`config.mk`:
```
export PLATFORM = ihp-sg13g2
export DESIGN_NAME = grant_decoder_flat
export DESIGN_NICKNAME = d
export VERILOG_FILES = /design/src/rtl/grant_decoder_if.sv /design/src/rtl/grant_decoder.sv /design/src/flat_wrapper.sv
export SDC_FILE = /design/constraint.sdc
export NUM_CORES = 1
export LEC_CHECK = 0
export BUFFER_PORTS_ARGS = -buffer_cell sg13g2_buf_2
export CAP_MARGIN = 20
export CORE_MARGIN = 25
export CORE_UTILIZATION = 38
export CTS_BUF_LIST = sg13g2_buf_16
export DETAILED_ROUTE_END_ITERATION = 12
export PLACE_DENSITY = 0.73
export SLEW_MARGIN = 20
export SYNTH_ARGS = -nofsm -noshare
export SYNTH_HDL_FRONTEND = slang
export SYNTH_SLANG_ARGS = --single-unit
```
`constraint.sdc`:
```
create_clock -name clk -period 1.6 [get_ports clk]
set_input_delay 0.32 -clock clk [delete_from_list [all_inputs] [get_ports clk]]
set_output_delay 0.32 -clock clk [all_outputs]
set_load 0.01 [all_outputs]
```
`src/rtl/grant_decoder_if.sv`:
```
// grant_decoder_if: request/release inputs and registered grant outputs of the grant decoder.
interface grant_decoder_if #(
    parameter int WIDTH = 64
);
    localparam int IDX_W = WIDTH > 2 ? $clog2(WIDTH) : 1;
    logic [IDX_W-1:0] encode;
    logic             valid;
    logic [WIDTH-1:0] done;
    logic             flush;
    logic [WIDTH-1:0] grant;
    logic [IDX_W-1:0] owner;
    logic             accept;
    logic             busy;
    logic             err;
    modport master (
        output encode, valid, done, flush,
        input  grant, owner, accept, busy, err
    );
    modport slave (
        input  encode, valid, done, flush,
        output grant, owner, accept, busy, err
    );
endinterface

```
`src/rtl/grant_decoder.sv`:
```
// grant_decoder: expands a winning index into a held one-hot grant with timeout and a dead cycle.
module grant_decoder #(
    parameter int WIDTH   = 64,
    parameter int TIMEOUT = 0
) (
    input logic            clk,
    input logic            rst_n,
    grant_decoder_if.slave bus
);
    localparam int IDX_W = WIDTH > 2 ? $clog2(WIDTH) : 1;
    localparam int CNT_W = TIMEOUT > 0 ? $clog2(TIMEOUT + 1) : 1;
    localparam logic [IDX_W:0]   LIMIT   = (IDX_W + 1)'(WIDTH);
    localparam logic [CNT_W-1:0] LAST    = CNT_W'(TIMEOUT > 0 ? TIMEOUT - 1 : 0);
    localparam logic [CNT_W-1:0] CNT_MAX = '1;

    typedef enum logic [1:0] {IDLE, GRANT, HOLDOFF} state_t;

    state_t           state, state_n;
    logic [WIDTH-1:0] grant_n;
    logic [IDX_W-1:0] owner_n;
    logic             accept_n, busy_n, err_n;
    logic [CNT_W-1:0] cnt, cnt_n;
    logic             in_range, released, timed_out;

    always_comb begin
        in_range  = {1'b0, bus.encode} < LIMIT;
        released  = bus.done[bus.owner] | bus.flush;
        timed_out = TIMEOUT > 0 && cnt == LAST;
        state_n   = state;
        grant_n   = bus.grant;
        owner_n   = bus.owner;
        accept_n  = 1'b0;
        busy_n    = bus.busy;
        err_n     = 1'b0;
        cnt_n     = cnt;
        case (state)
            IDLE: begin
                if (!bus.flush && bus.valid) begin
                    if (in_range) begin
                        grant_n  = {{(WIDTH-1){1'b0}}, 1'b1} << bus.encode;
                        owner_n  = bus.encode;
                        accept_n = 1'b1;
                        busy_n   = 1'b1;
                        cnt_n    = '0;
                        state_n  = GRANT;
                    end else begin
                        err_n = 1'b1;
                    end
                end
            end
            GRANT: begin
                // an explicit release on the last allowed cycle beats the timeout
                if (released) begin
                    grant_n = '0;
                    state_n = HOLDOFF;
                end else if (timed_out) begin
                    grant_n = '0;
                    err_n   = 1'b1;
                    state_n = HOLDOFF;
                end else if (TIMEOUT > 0 && cnt != CNT_MAX) begin
                    cnt_n = cnt + 1'b1;
                end
            end
            HOLDOFF: begin
                busy_n  = 1'b0;
                state_n = IDLE;
            end
            default: state_n = IDLE;
        endcase
    end

    always_ff @(posedge clk or negedge rst_n) begin
        if (!rst_n) begin
            state      <= IDLE;
            bus.grant  <= '0;
            bus.owner  <= '0;
            bus.accept <= 1'b0;
            bus.busy   <= 1'b0;
            bus.err    <= 1'b0;
            cnt        <= '0;
        end else begin
            state      <= state_n;
            bus.grant  <= grant_n;
            bus.owner  <= owner_n;
            bus.accept <= accept_n;
            bus.busy   <= busy_n;
            bus.err    <= err_n;
            cnt        <= cnt_n;
        end
    end
endmodule

```
`src/flat_wrapper.sv`:
```
// flat-port wrapper written by rule: the top's interface ports become plain ports
module grant_decoder_flat 
#(
    parameter int WIDTH   = 64,
    parameter int TIMEOUT = 0
)
  (clk, rst_n, bus_encode, bus_valid, bus_done, bus_flush, bus_grant, bus_owner, bus_accept, bus_busy, bus_err);
  grant_decoder_if #(.WIDTH(WIDTH)) bus_i ();
  input logic clk;
  input logic rst_n;
  input wire logic [$bits(bus_i.encode)-1:0] bus_encode;
  input wire logic [$bits(bus_i.valid)-1:0] bus_valid;
  input wire logic [$bits(bus_i.done)-1:0] bus_done;
  input wire logic [$bits(bus_i.flush)-1:0] bus_flush;
  output wire logic [$bits(bus_i.grant)-1:0] bus_grant;
  output wire logic [$bits(bus_i.owner)-1:0] bus_owner;
  output wire logic [$bits(bus_i.accept)-1:0] bus_accept;
  output wire logic [$bits(bus_i.busy)-1:0] bus_busy;
  output wire logic [$bits(bus_i.err)-1:0] bus_err;
  assign bus_i.encode = bus_encode;
  assign bus_i.valid = bus_valid;
  assign bus_i.done = bus_done;
  assign bus_i.flush = bus_flush;
  assign bus_grant = bus_i.grant;
  assign bus_owner = bus_i.owner;
  assign bus_accept = bus_i.accept;
  assign bus_busy = bus_i.busy;
  assign bus_err = bus_i.err;
  grant_decoder #(.WIDTH(WIDTH), .TIMEOUT(TIMEOUT)) u_core (.clk(clk), .rst_n(rst_n), .bus(bus_i));
endmodule
```
# --- Word level (Yosys, flattened, before mapping) ---
# Cells that the tools add are included.
word_totals:
  wordCells: 33
  inputBits: 74
  output_inout_bits: 73
  reg_bits: 74
classes:
  n_lt_le_gt_ge: 1
  n_eq_ne: 4
  muxes: 12
  n_bitwise: 1
  n_shift: 1
  n_reduce_logical: 9
op_table:
  columns: ["cell", "n"]
  rows:
  - ["2-to-1 mux 64 bit", 2]
  - ["case mux 64 bit (2 select lines)", 1]
  - ["<< shifter 1 x 6 -> 64 bit, first input constant", 1]
  - ["< comparator 6 x 7 -> 1 bit, second input constant", 1]
  - ["binary-select mux 1 bit (select 6 bit)", 1]
  - ["AND reduction 2 bit", 3]
  - ["2-to-1 mux 1 bit", 4]
  - ["2-to-1 mux 2 bit", 2]
  - ["inequality test 2 x 1 -> 1 bit, second input constant", 2]
  - ["case mux 2 bit (2 select lines)", 1]
  - ["nonzero test 2 bit", 2]
  - ["AND reduction 3 bit", 1]
  - ["equality test 2 x 1 -> 1 bit, second input constant", 1]
  - ["equality test 2 bit, second input constant", 1]
  - ["zero test 2 bit", 1]
  - ["case mux 1 bit (2 select lines)", 1]
  - ["logical AND 1 bit", 1]
  - ["zero test 1 bit", 1]
  - ["bitwise OR 1 bit", 1]

# --- Depth between registers and ports, before layout ---
# Gate-level depths: netlist (run 1).
logic_depth:
  depth_word: 5
  ltp_mapped: 10
  depth_no_buf: 6

# --- Least setup slack after synthesis (run 1) ---
# Ideal clock, no wire load.
synth_path:
  kind: "reg2reg"
  startpoint: "register, netlist name u_core.bus.owner[2]"
  endpoint: "register, netlist name u_core.bus.grant[0]"
  setup_ns: 0.121
  synth_period_minus_slack_ns: 1.383
  path_stages_with_launch: 11
  n_path_buf: 4
  arrival_ns: 1.262
  setup_slack_ns: 0.217
  t_required_ns: 1.479
  path_cell_list: "dfrbpq_1 buf_16 buf_16 mux2_1 nor2_1 nor4_1 nor3_1 a221oi_1 buf_8 buf_16 o21ai_1"
synth_between:
  elab_chain_cells: 5
synth_lines:
  columns: ["element", "line", "source"]
  rows:
  - ["binary-select mux 1 bit (select 6 bit)", "grant_decoder.sv:27", "released = bus.done[bus.owner] | bus.flush;"]
  - ["2-to-1 mux 1 bit (not written as such)", "grant_decoder.sv:27", null]
  - ["bitwise OR 1 bit", "grant_decoder.sv:27", null]
  - ["inequality test 2 x 1 -> 1 bit (no source line)", null, null]
  - ["AND reduction 3 bit (no source line)", null, null]
# Every way passes these cells. The select of a mux whose other input is x is not followed.
# A chain may end at the register's enable or synchronous reset.

# --- Final worst setup path (run 1) ---
layout_path:
  startpoint: "register, netlist name u_core.bus.owner[2]"
  endpoint: "register, netlist name u_core.bus.grant[16]"
layout_between:
  elab_chain_cells: 5
layout_lines:
  columns: ["element", "line"]
  rows:
  - ["binary-select mux 1 bit (select 6 bit)", "grant_decoder.sv:27"]
  - ["2-to-1 mux 1 bit (not written as such)", "grant_decoder.sv:27"]
  - ["bitwise OR 1 bit", "grant_decoder.sv:27"]
  - ["inequality test 2 x 1 -> 1 bit (no source line)", null]
  - ["AND reduction 3 bit (no source line)", null]
# Every way passes these cells. The select of a mux whose other input is x is not followed.

==> flow_summary.toml, run 1 <==
[outcome]
status = "finished with violations"
violations = "fanout limit, setup timing"

[cts]
cts_tree = "done"
clk_pin_slew_ns = 0.02
cts.sinks = 74
cts.path.max_buffers = 2
cts_root_buf = "buf_16"
cts_buffers = 17
insertion_delay_ns = 0.22
htree_num_levels = 4

[timing]
drv_slew = 0
finalHoldViolCount = 0
fin_skew_ns = 0.0196
drv_fanout = 1
setup_ws_ns = -0.0235
setup_viol = 10
max_slew_margin = 0.870
rsz0062_at_grt = "true"
post-route-period-util = 1.01
fin_crit_ns = 1.62
timing.fmax_mhz = 616
fin_hold_ws_ns = 0.291
worstMarginPinSlew_ns = 0.325

[floorplanning]
core_area_um2 = 18900
die_w_um = 190
initial_utilization = 0.392
die-area_um2 = 36000
tapCellCount = 0
num_rows = 36
io_pins = 147
fp.dieH_um = 190

[yosys]
netlist_instances = 431
yosys_register_bits = 74
synth_nets = 505
netlist_area_um2 = 7430
avgSynthCellArea_um2 = 17.2
ys_types = 31
yosysWarningCount = 1
seq_area_frac_synth = 0.488
ys.flop_type = "dfrbpq_1"

[power]
p_switching_uw = 1760
p_comb_frac = 0.321
p_sw_frac = 0.236
power_density_nw_per_um2 = 751
clkPwrFrac = 0.290
power_frac_seq = 0.389
p_int_uw = 5700
peakVddDrop_mv = 10.7
p_leak_uw = 0.644

[detailed_routing]
drt-vias-per-instance = 5.63
drc = 0
routed_wl_mm = 18.8
drtPass1Iterations = 4
drtIter0Drc = 230
wl_per_cell_um = 29.2
ant_nets = 0
vias = 3632

[critical_path]
crit_chain = "buf_4 -> nand2_1 -> o21ai_1 -> nor4_2 -> nor4_2 -> a221oi_1 -> buf_2 -> buf_8 -> buf_16 -> buf_16 -> o21ai_1"
critical_path_class = "flop to flop"
critPathTopFamily = "buffers and inverters"
cp.arrival_ns = 1.70
crit_path_start = "u_core.bus.owner[2]"
r2r_slack_ns = -0.02
reg2regPathDepth = 11
endpoint = "u_core.bus.grant[16]"
reg2reg_from = "u_core.bus.owner[2]"
critPathSlowestCell = "dfrbpq_2"
required_ns = 1.68
reg2reg_to = "u_core.bus.grant[16]"
critical_path_buf_inv_count = 5
end_kind = "flop"
crit_cells = 11
start_kind = "flop"
slowest_delay_ns = 0.23
crit_fanout = 8

[global_route]
antenna_found_initial = 0
grt_pass1_vias = 3771
grt_pass1_wl_mm = 27.3
grt.overflow.total = 0
grt_usage = 0.0690
grt_max_degree = 17

[place]
dpl-instance-area_um2 = 8610
pre_cts_slack_ns = -0.0758
gp_congestion = 0.586
dpl.cell_count = 612
dp_hpwl_mm = 15.2
io_buffers = 145

[hold_path]
holdCritPathClass = "flop to flop"

[layout]
final_cells = 645
drive_gt1_frac = 0.338
n_antenna_cell = 0
layout_common_cells = "153 x buf_2, 73 x inv_1, 73 x o21ai_1"
post-route-cell-area_um2 = 9920
fillerInstances = 1055
layout_commonest_cell = "buf_2"
syn_to_final_growth_pct = 33.5
fin_nets = 715

[flow_run]
timing.max_cap.violations = 0
## through the flow
step,power (uW),TNS (ns),util
2_1_floorplan,4590,0,-
3_3_place_gp,4620,-0.0538,0.454
3_5_place_dp,4660,-1.81,0.454
4_1_cts,6910,0,0.500
5_1_grt,7740,-2.28,0.524
6_report,7450,-0.0796,0.524
## how the worst min path moves through the flow
stage          depth (start not counted)            startpoint                    to  slack [ns]
2_1_floorplan                          1       u_core.state[1]       u_core.bus.busy        0.29
3_3_place_gp                           2  u_core.bus.grant[61]  u_core.bus.grant[61]        0.29
3_5_place_dp                           2   u_core.bus.grant[9]   u_core.bus.grant[9]        0.29
4_1_cts                                3         bus_encode[5]   u_core.bus.owner[5]        0.29
5_1_grt                                1                 rst_n  u_core.bus.grant[62]        0.29
6_report                               2  u_core.bus.grant[15]  u_core.bus.grant[15]        0.29
## sequential cells by signal (all words and copies together), names as in the netlist
name	cells
u_core.bus.grant	64
u_core.bus.owner	6
u_core.state	2
u_core.bus.accept	1
u_core.bus.busy	1
## what timing repair did
action / CTS / global route
pin swaps: 1 / 16
resized for setup: 9 / 37
hold buffers: 0 / 0
setup buffers: 1 / 9
setup endpoints to repair: 48 / 58
## per-layer routing
layer | up-vias | wire [um] | track usage
Metal5 | - | 0 | 0
Metal4 | 0 | 681 | 0.000984
Metal3 | 95 | 8180 | 0.108
Metal2 | 1655 | 9950 | 0.174
Metal1 | 1882 | - | -
## cell usage after synthesis, types with 2 or more instances
cell / number / share of area
dfrbpq_1: 74 / 0.49
o21ai_1: 73 / 0.089
inv_1: 67 / 0.049
nand2_1: 51 / 0.050
mux2_1: 33 / 0.081
nor2_1: 22 / 0.021
nor2b_1: 13 / 0.016
and2_1: 12 / 0.015
buf_16: 12 / 0.073
nand3_1: 12 / 0.015
nor3_1: 12 / 0.015
nand2b_1: 6 / 0.0073
nor4_1: 6 / 0.0088
buf_4: 5 / 0.0098
mux2_2: 4 / 0.011
nand4_1: 4 / 0.0059
nor4_2: 4 / 0.012
and3_1: 3 / 0.0051
buf_1: 2 / 0.0020
buf_2: 2 / 0.0024
buf_8: 2 / 0.0063
nor2_2: 2 / 0.0029
nor2b_2: 2 / 0.0034
## power groups by stage
stage               clock network (uW)  registers (uW)  logic [uW]
floorplan                            0            2900        1690
global placement                     0            2900        1720
detailed placement                   0            2910        1760
CTS                               2180            2900        1830
global route                      2270            2920        2560
finish                            2160            2900        2400
## final cells by class
class / instances / area, um^2 / area share
Multi-Input combinational cell: 266 / 2820 / 0.284
Inverter: 67 / 365 / 0.0368
Tie cell: 1 / 7.26 / 0.000732
Timing Repair Buffer: 214 / 2300 / 0.232
Clock inverter: 6 / 32.7 / 0.00329
Clock buffer: 17 / 771 / 0.0777
Sequential cell: 74 / 3630 / 0.366
## tightest hold or removal path, cell delays in order, from the launching register on
cell	delay, ns
dfrbpq_1	0.17
inv_1	0.04
o21ai_1	0.05
## cell families after synthesis
family | share of synthesized area
simple gates | 0.181
flops | 0.488
compound gates | 0.0955
mux | 0.0913
other cells | 0.000977
buf+inv | 0.143
Power figures use the tool's default switching activity.
==> run 2: changes to the inputs <==
Settings changed: SETUP_SLACK_MARGIN from default to 0.15, SLEW_MARGIN 20 to default.
==> run 2 against run 1 <==
  * The flow finishes with violations (fanout limit)
  * First-iteration DRC count increased by 13%
  * Global-route usage grew 0.13 points
  * Non-clock buffer count rose by 9
  * Final cell count rose by 1.4%
  * Largest cell class unchanged
  * Highest routed layer unchanged
==> flow_summary.toml, run 2 (same netlist as run 1, synthesis figures left out) <==
[detailed_routing]
routed.top_layer = "Metal4"
dr_wl_metal3_mm = 8.19
drtPass1Iterations = 4
drt-vias-per-instance = 5.61
routed_wl_mm = 19.1
wl_metal4_um = 716
vias = 3666
wl_metal2_mm = 10.2
drtIter0Drc = 259
wl_per_cell_um = 29.2
drc = 0
ant_nets = 0

[timing]
drv_fanout = 1
drv_slew = 0
rsz0062_at_grt = "true"
fin_crit_ns = 1.58
worstMarginPinSlew_ns = 0.353
setup_viol = 0
timing.fmax_mhz = 634
post-route-period-util = 0.985
fin_hold_ws_ns = 0.290
finalHoldViolCount = 0
fin_skew_ns = 0.0190
max_slew_margin = 0.859

[place]
io_buffers = 145
dpl-instance-area_um2 = 8610
dp_hpwl_mm = 15.2
gp_congestion = 0.586

[cts]
cts_root_buf = "buf_16"
cts.sinks = 74
insertion_delay_ns = 0.22
cts_tree = "done"
cts.path.max_buffers = 2
clk_pin_slew_ns = 0.02
cts_buffers = 17
htree_num_levels = 4

[floorplanning]
io_pins = 147
die-area_um2 = 36000
num_rows = 36
die_w_um = 190
tapCellCount = 0
fp.dieH_um = 190
core_area_um2 = 18900
initial_utilization = 0.392

[critical_path]
start_kind = "flop"
crit_fanout = 4
slowest_delay_ns = 0.22
cp.arrival_ns = 1.67
required_ns = 1.70
critPathTopFamily = "buffers and inverters"
crit_chain = "buf_8 -> mux2_1 -> nor3_2 -> nor4_2 -> nor4_2 -> buf_1 -> buf_1 -> buf_1 -> buf_1 -> buf_1 -> buf_1 -> buf_1 -> a22oi_1 -> and2_1"
critical_path_buf_inv_count = 8
critical_path_class = "flop to flop"
cp_common_cell = "buf_1"
critPathSlowestCell = "dfrbpq_2"
end_kind = "flop"

[flow_run]
timing.max_cap.violations = 0

[layout]
seqCellArea_um2 = 3630
multi_input_area_um2 = 2840
n_antenna_cell = 0
fillerInstances = 1042
layout_commonest_cell = "buf_2"
top_register = "u_core.bus.grant"
fin_nets = 724
post-route-cell-area_um2 = 10100
drive_gt1_frac = 0.335
syn_to_final_growth_pct = 35.3
largest_register_ff_count = 64
top_regs = "u_core.bus.grant: 64 flops, u_core.bus.owner: 6 flops, u_core.state: 2 flops"
layout_common_cells = "151 x buf_2, 73 x inv_1, 73 x o21ai_1"

[power]
peakVddDrop_mv = 10.7
power_density_nw_per_um2 = 752
p_leak_uw = 0.639

[global_route]
grt_usage = 0.0703
grt.overflow.total = 0
grt_pass1_wl_mm = 27.6
antenna_found_initial = 0
grt_pass1_vias = 3816
grt_max_degree = 17

[hold_path]
holdCritPathClass = "flop to flop"

[outcome]
status = "finished with violations"
violations = "fanout limit"
## run 2: cell type report
type,count,area share
clock buffers,17,0.0767
clock inverters,6,0.00325
inverters,67,0.0363
multi-input cells,266,0.282
flip-flops and latches,74,0.361
tie cells,1,0.000722
repair buffers,223,0.240
## run 2: where the power goes
group	total [uW]	switching (uW)	internal [uW]
clock network	2160	619	1540
logic	2500	1040	1460
registers	2900	127	2770
total	7560	1790	5770
## run 2: path summary, 6_finish.rpt
path                                           start                    to  slack (ns)  cells after the start
worst max-delay path             u_core.bus.owner[0]       u_core.state[1]        0.02                     14
worst min-delay path            u_core.bus.grant[17]  u_core.bus.grant[17]        0.29                      2
worst max register to register   u_core.bus.owner[0]       u_core.state[1]        0.02                     14
worst min register to register  u_core.bus.grant[17]  u_core.bus.grant[17]        0.29                      2
max in group asynchronous                      rst_n  u_core.bus.grant[23]        0.64                      4
min in group asynchronous                      rst_n  u_core.bus.grant[62]        0.34                      1
## run 2: stage by stage
step	instances	worst slack [ns]	util	power, uW	TNS (ns)
after global placement	611	-0.00691	0.454	4620	-0.0538
after CTS	647	0.0419	0.516	7230	0
after detailed placement	612	-0.0758	0.454	4660	-1.81
after global routing	654	-0.0691	0.531	7850	-0.889
after floorplan	431	0.217	-	4590	0
final	654	0.0236	0.531	7560	0
## run 2: routing by layer
| metal | global-route usage | up-vias |
|---|---|---|
| Metal5 | 0 | - |
| Metal4 | 0.00197 | 0 |
| Metal3 | 0.108 | 97 |
| Metal2 | 0.179 | 1668 |
| Metal1 | - | 1901 |
## run 2: worst min-delay path, stage by stage, from the launching register on
cell      delay, ns
dfrbpq_1       0.17
inv_1          0.03
o21ai_1        0.05
## run 2: timing repair
item                                    CTS  global route
endpoints found under the setup margin   64            66
resized for setup                        37            16
setup buffers                            12             7
pin swaps                                13            18
hold buffers                              0             0
==> run 3: changes to the inputs <==
==> constraint.sdc (replaced) <==
create_clock -name clk -period 1.6 [get_ports clk]
set_input_delay 0.32 -clock clk [delete_from_list [all_inputs] [get_ports clk]]
set_output_delay 0.32 -clock clk [all_outputs]
set_load 0.1 [all_outputs]
==> run 3 against run 2 <==
  * The run still ends with fanout limit unresolved
  * Sequential cell count stayed put
  * Die area did not move
  * Register-to-register slack hardly changed
  * Setup slack better by 0.0030 ns
  * Routed wire length fell by 0.23%
  * Global-route usage barely moved
  * Sequential power barely moved
  * First-iteration DRC count grew 4.6%
  * Clock skew fell by 0.016 ns
  * Maximum frequency up 0.19%
  * Power up 4.2%
  * Critical endpoint is now u_core.bus.grant[34]
  * Largest cell class unchanged
==> flow_summary.toml, run 3 (same netlist as run 1, synthesis figures left out) <==
[power]
peakVddDrop_mv = 10.3
total_power_uw = 7880
power_density_nw_per_um2 = 803
p_leak_uw = 0.647

[layout]
seqCellArea_um2 = 3630
top_register = "u_core.bus.grant"
fin_nets = 711
layout_commonest_cell = "buf_2"
drive_gt1_frac = 0.334
n_antenna_cell = 0
final_util = 0.518
multi_input_area_um2 = 2810
fillerInstances = 1069
layout_common_cells = "152 x buf_2, 82 x inv_1, 73 x o21ai_1"
top_regs = "u_core.bus.grant: 64 flops, u_core.bus.owner: 6 flops, u_core.state: 2 flops"
syn_to_final_growth_pct = 32.1
largest_register_ff_count = 64

[place]
dp_hpwl_mm = 15.2
io_buffers = 145
gp_congestion = 0.567

[critical_path]
start_kind = "flop"
crit_fanout = 5
critical_path_class = "flop to flop"
end_kind = "flop"
cp.arrival_ns = 1.66
reg2reg_from = "u_core.bus.owner[2]"
crit_path_start = "u_core.bus.owner[2]"
required_ns = 1.69

[cts]
cts.path.max_buffers = 2
insertion_delay_ns = 0.21
hold_buffers = 0
cts_tree = "done"
cts_buffers = 17
clk_pin_slew_ns = 0.02
cts.sinks = 74
cts_root_buf = "buf_16"
htree_num_levels = 4

[global_route]
grt_pass1_vias = 3766
antenna_found_initial = 0
grt_max_degree = 17
grt_usage = 0.0701
grt_pass1_wl_mm = 28.0
grt.overflow.total = 0

[timing]
worstMarginPinSlew_ns = 0.325
post-route-period-util = 0.983
drv_fanout = 1
rsz0062_at_grt = "true"
setup_viol = 0
max_slew_margin = 0.871
fin_hold_ws_ns = 0.295
fin_skew_ns = 0.00337
drv_slew = 0
timing.fmax_mhz = 636
finalHoldViolCount = 0
fin_crit_ns = 1.57

[floorplanning]
fp.dieH_um = 190
tapCellCount = 0
num_rows = 36
io_pins = 147
die_w_um = 190
die-area_um2 = 36000
core_area_um2 = 18900
initial_utilization = 0.392

[detailed_routing]
vias = 3606
ant_nets = 0
wl_per_cell_um = 29.3
drtPass1Iterations = 4
routed_wl_mm = 19.1
drtIter0Drc = 271
drc = 0
drt-vias-per-instance = 5.55

[outcome]
status = "finished with violations"
violations = "fanout limit"

[hold_path]
holdCritStartpoint = "u_core.bus.grant[59]"
holdCritPathClass = "flop to flop"

[flow_run]
timing.max_cap.violations = 0
[run 3: cell types whose count changed in the layout (fill, tap and decap cells not counted), sizes merged]
cell	before	now
buf	240	227
inv	73	82
[run 3: final cells by class]
class | instances | area share
Clock buffer | 17 | 0.0786
Clock inverter | 15 | 0.00832
Inverter | 67 | 0.0372
Multi-Input combinational cell | 266 | 0.286
Sequential cell | 74 | 0.370
Tie cell | 1 | 0.000740
Timing Repair Buffer | 210 | 0.219
[run 3: per-stage QoR]
stage          setup WS (ns)  setup TNS (ns)  instance area [um^2]  cells
3_5_place_dp         -0.0790           -1.47                  8500    601
3_3_place_gp         -0.0461          -0.452                  8500    601
4_1_cts               0.0344               0                  9660    647
5_1_grt              -0.0412           -1.23                  9810    650
6_report              0.0266               0                  9810    650
2_1_floorplan         0.0771               0                  7440    431
[run 3: path summary, 6_finish.rpt]
check | endpoint | slack (ns) | cells past startpoint
worst max register to register | u_core.bus.grant[34] | 0.03 | 11
max in group asynchronous | u_core.bus.busy | 0.78 | 3
worst min-delay path | u_core.bus.grant[59] | 0.29 | 2
min in group asynchronous | u_core.bus.grant[37] | 0.35 | 1
worst min register to register | u_core.bus.grant[59] | 0.29 | 2
worst max-delay path | u_core.bus.grant[34] | 0.03 | 11
[run 3: per-layer routing]
metal	GRT usage	vias up	wire (um)
Metal4	0.00135	2	404
Metal5	0	-	12
Metal2	0.181	1631	10700
Metal3	0.106	77	7930
Metal1	-	1896	-
[run 3: worst max-delay path, stage by stage, from the launching register on]
cell	delay, ns
dfrbpq_2	0.21
buf_8	0.10
buf_8	0.08
mux2_1	0.13
nor2_1	0.05
nor4_2	0.16
nor3_2	0.08
a221oi_1	0.23
buf_4	0.18
buf_8	0.09
buf_2	0.08
o21ai_1	0.06
[run 3: what timing repair did]
action | 4_1_cts | 5_1_grt
setup endpoints to repair | 63 | 64
setup buffers | 14 | 3
resized for setup | 28 | 14
pin swaps | 3 | 5
[run 3: power breakdown]
part	internal (uW)	switching (uW)
combinational	1260	1520
sequential	2780	126
clock	1560	644
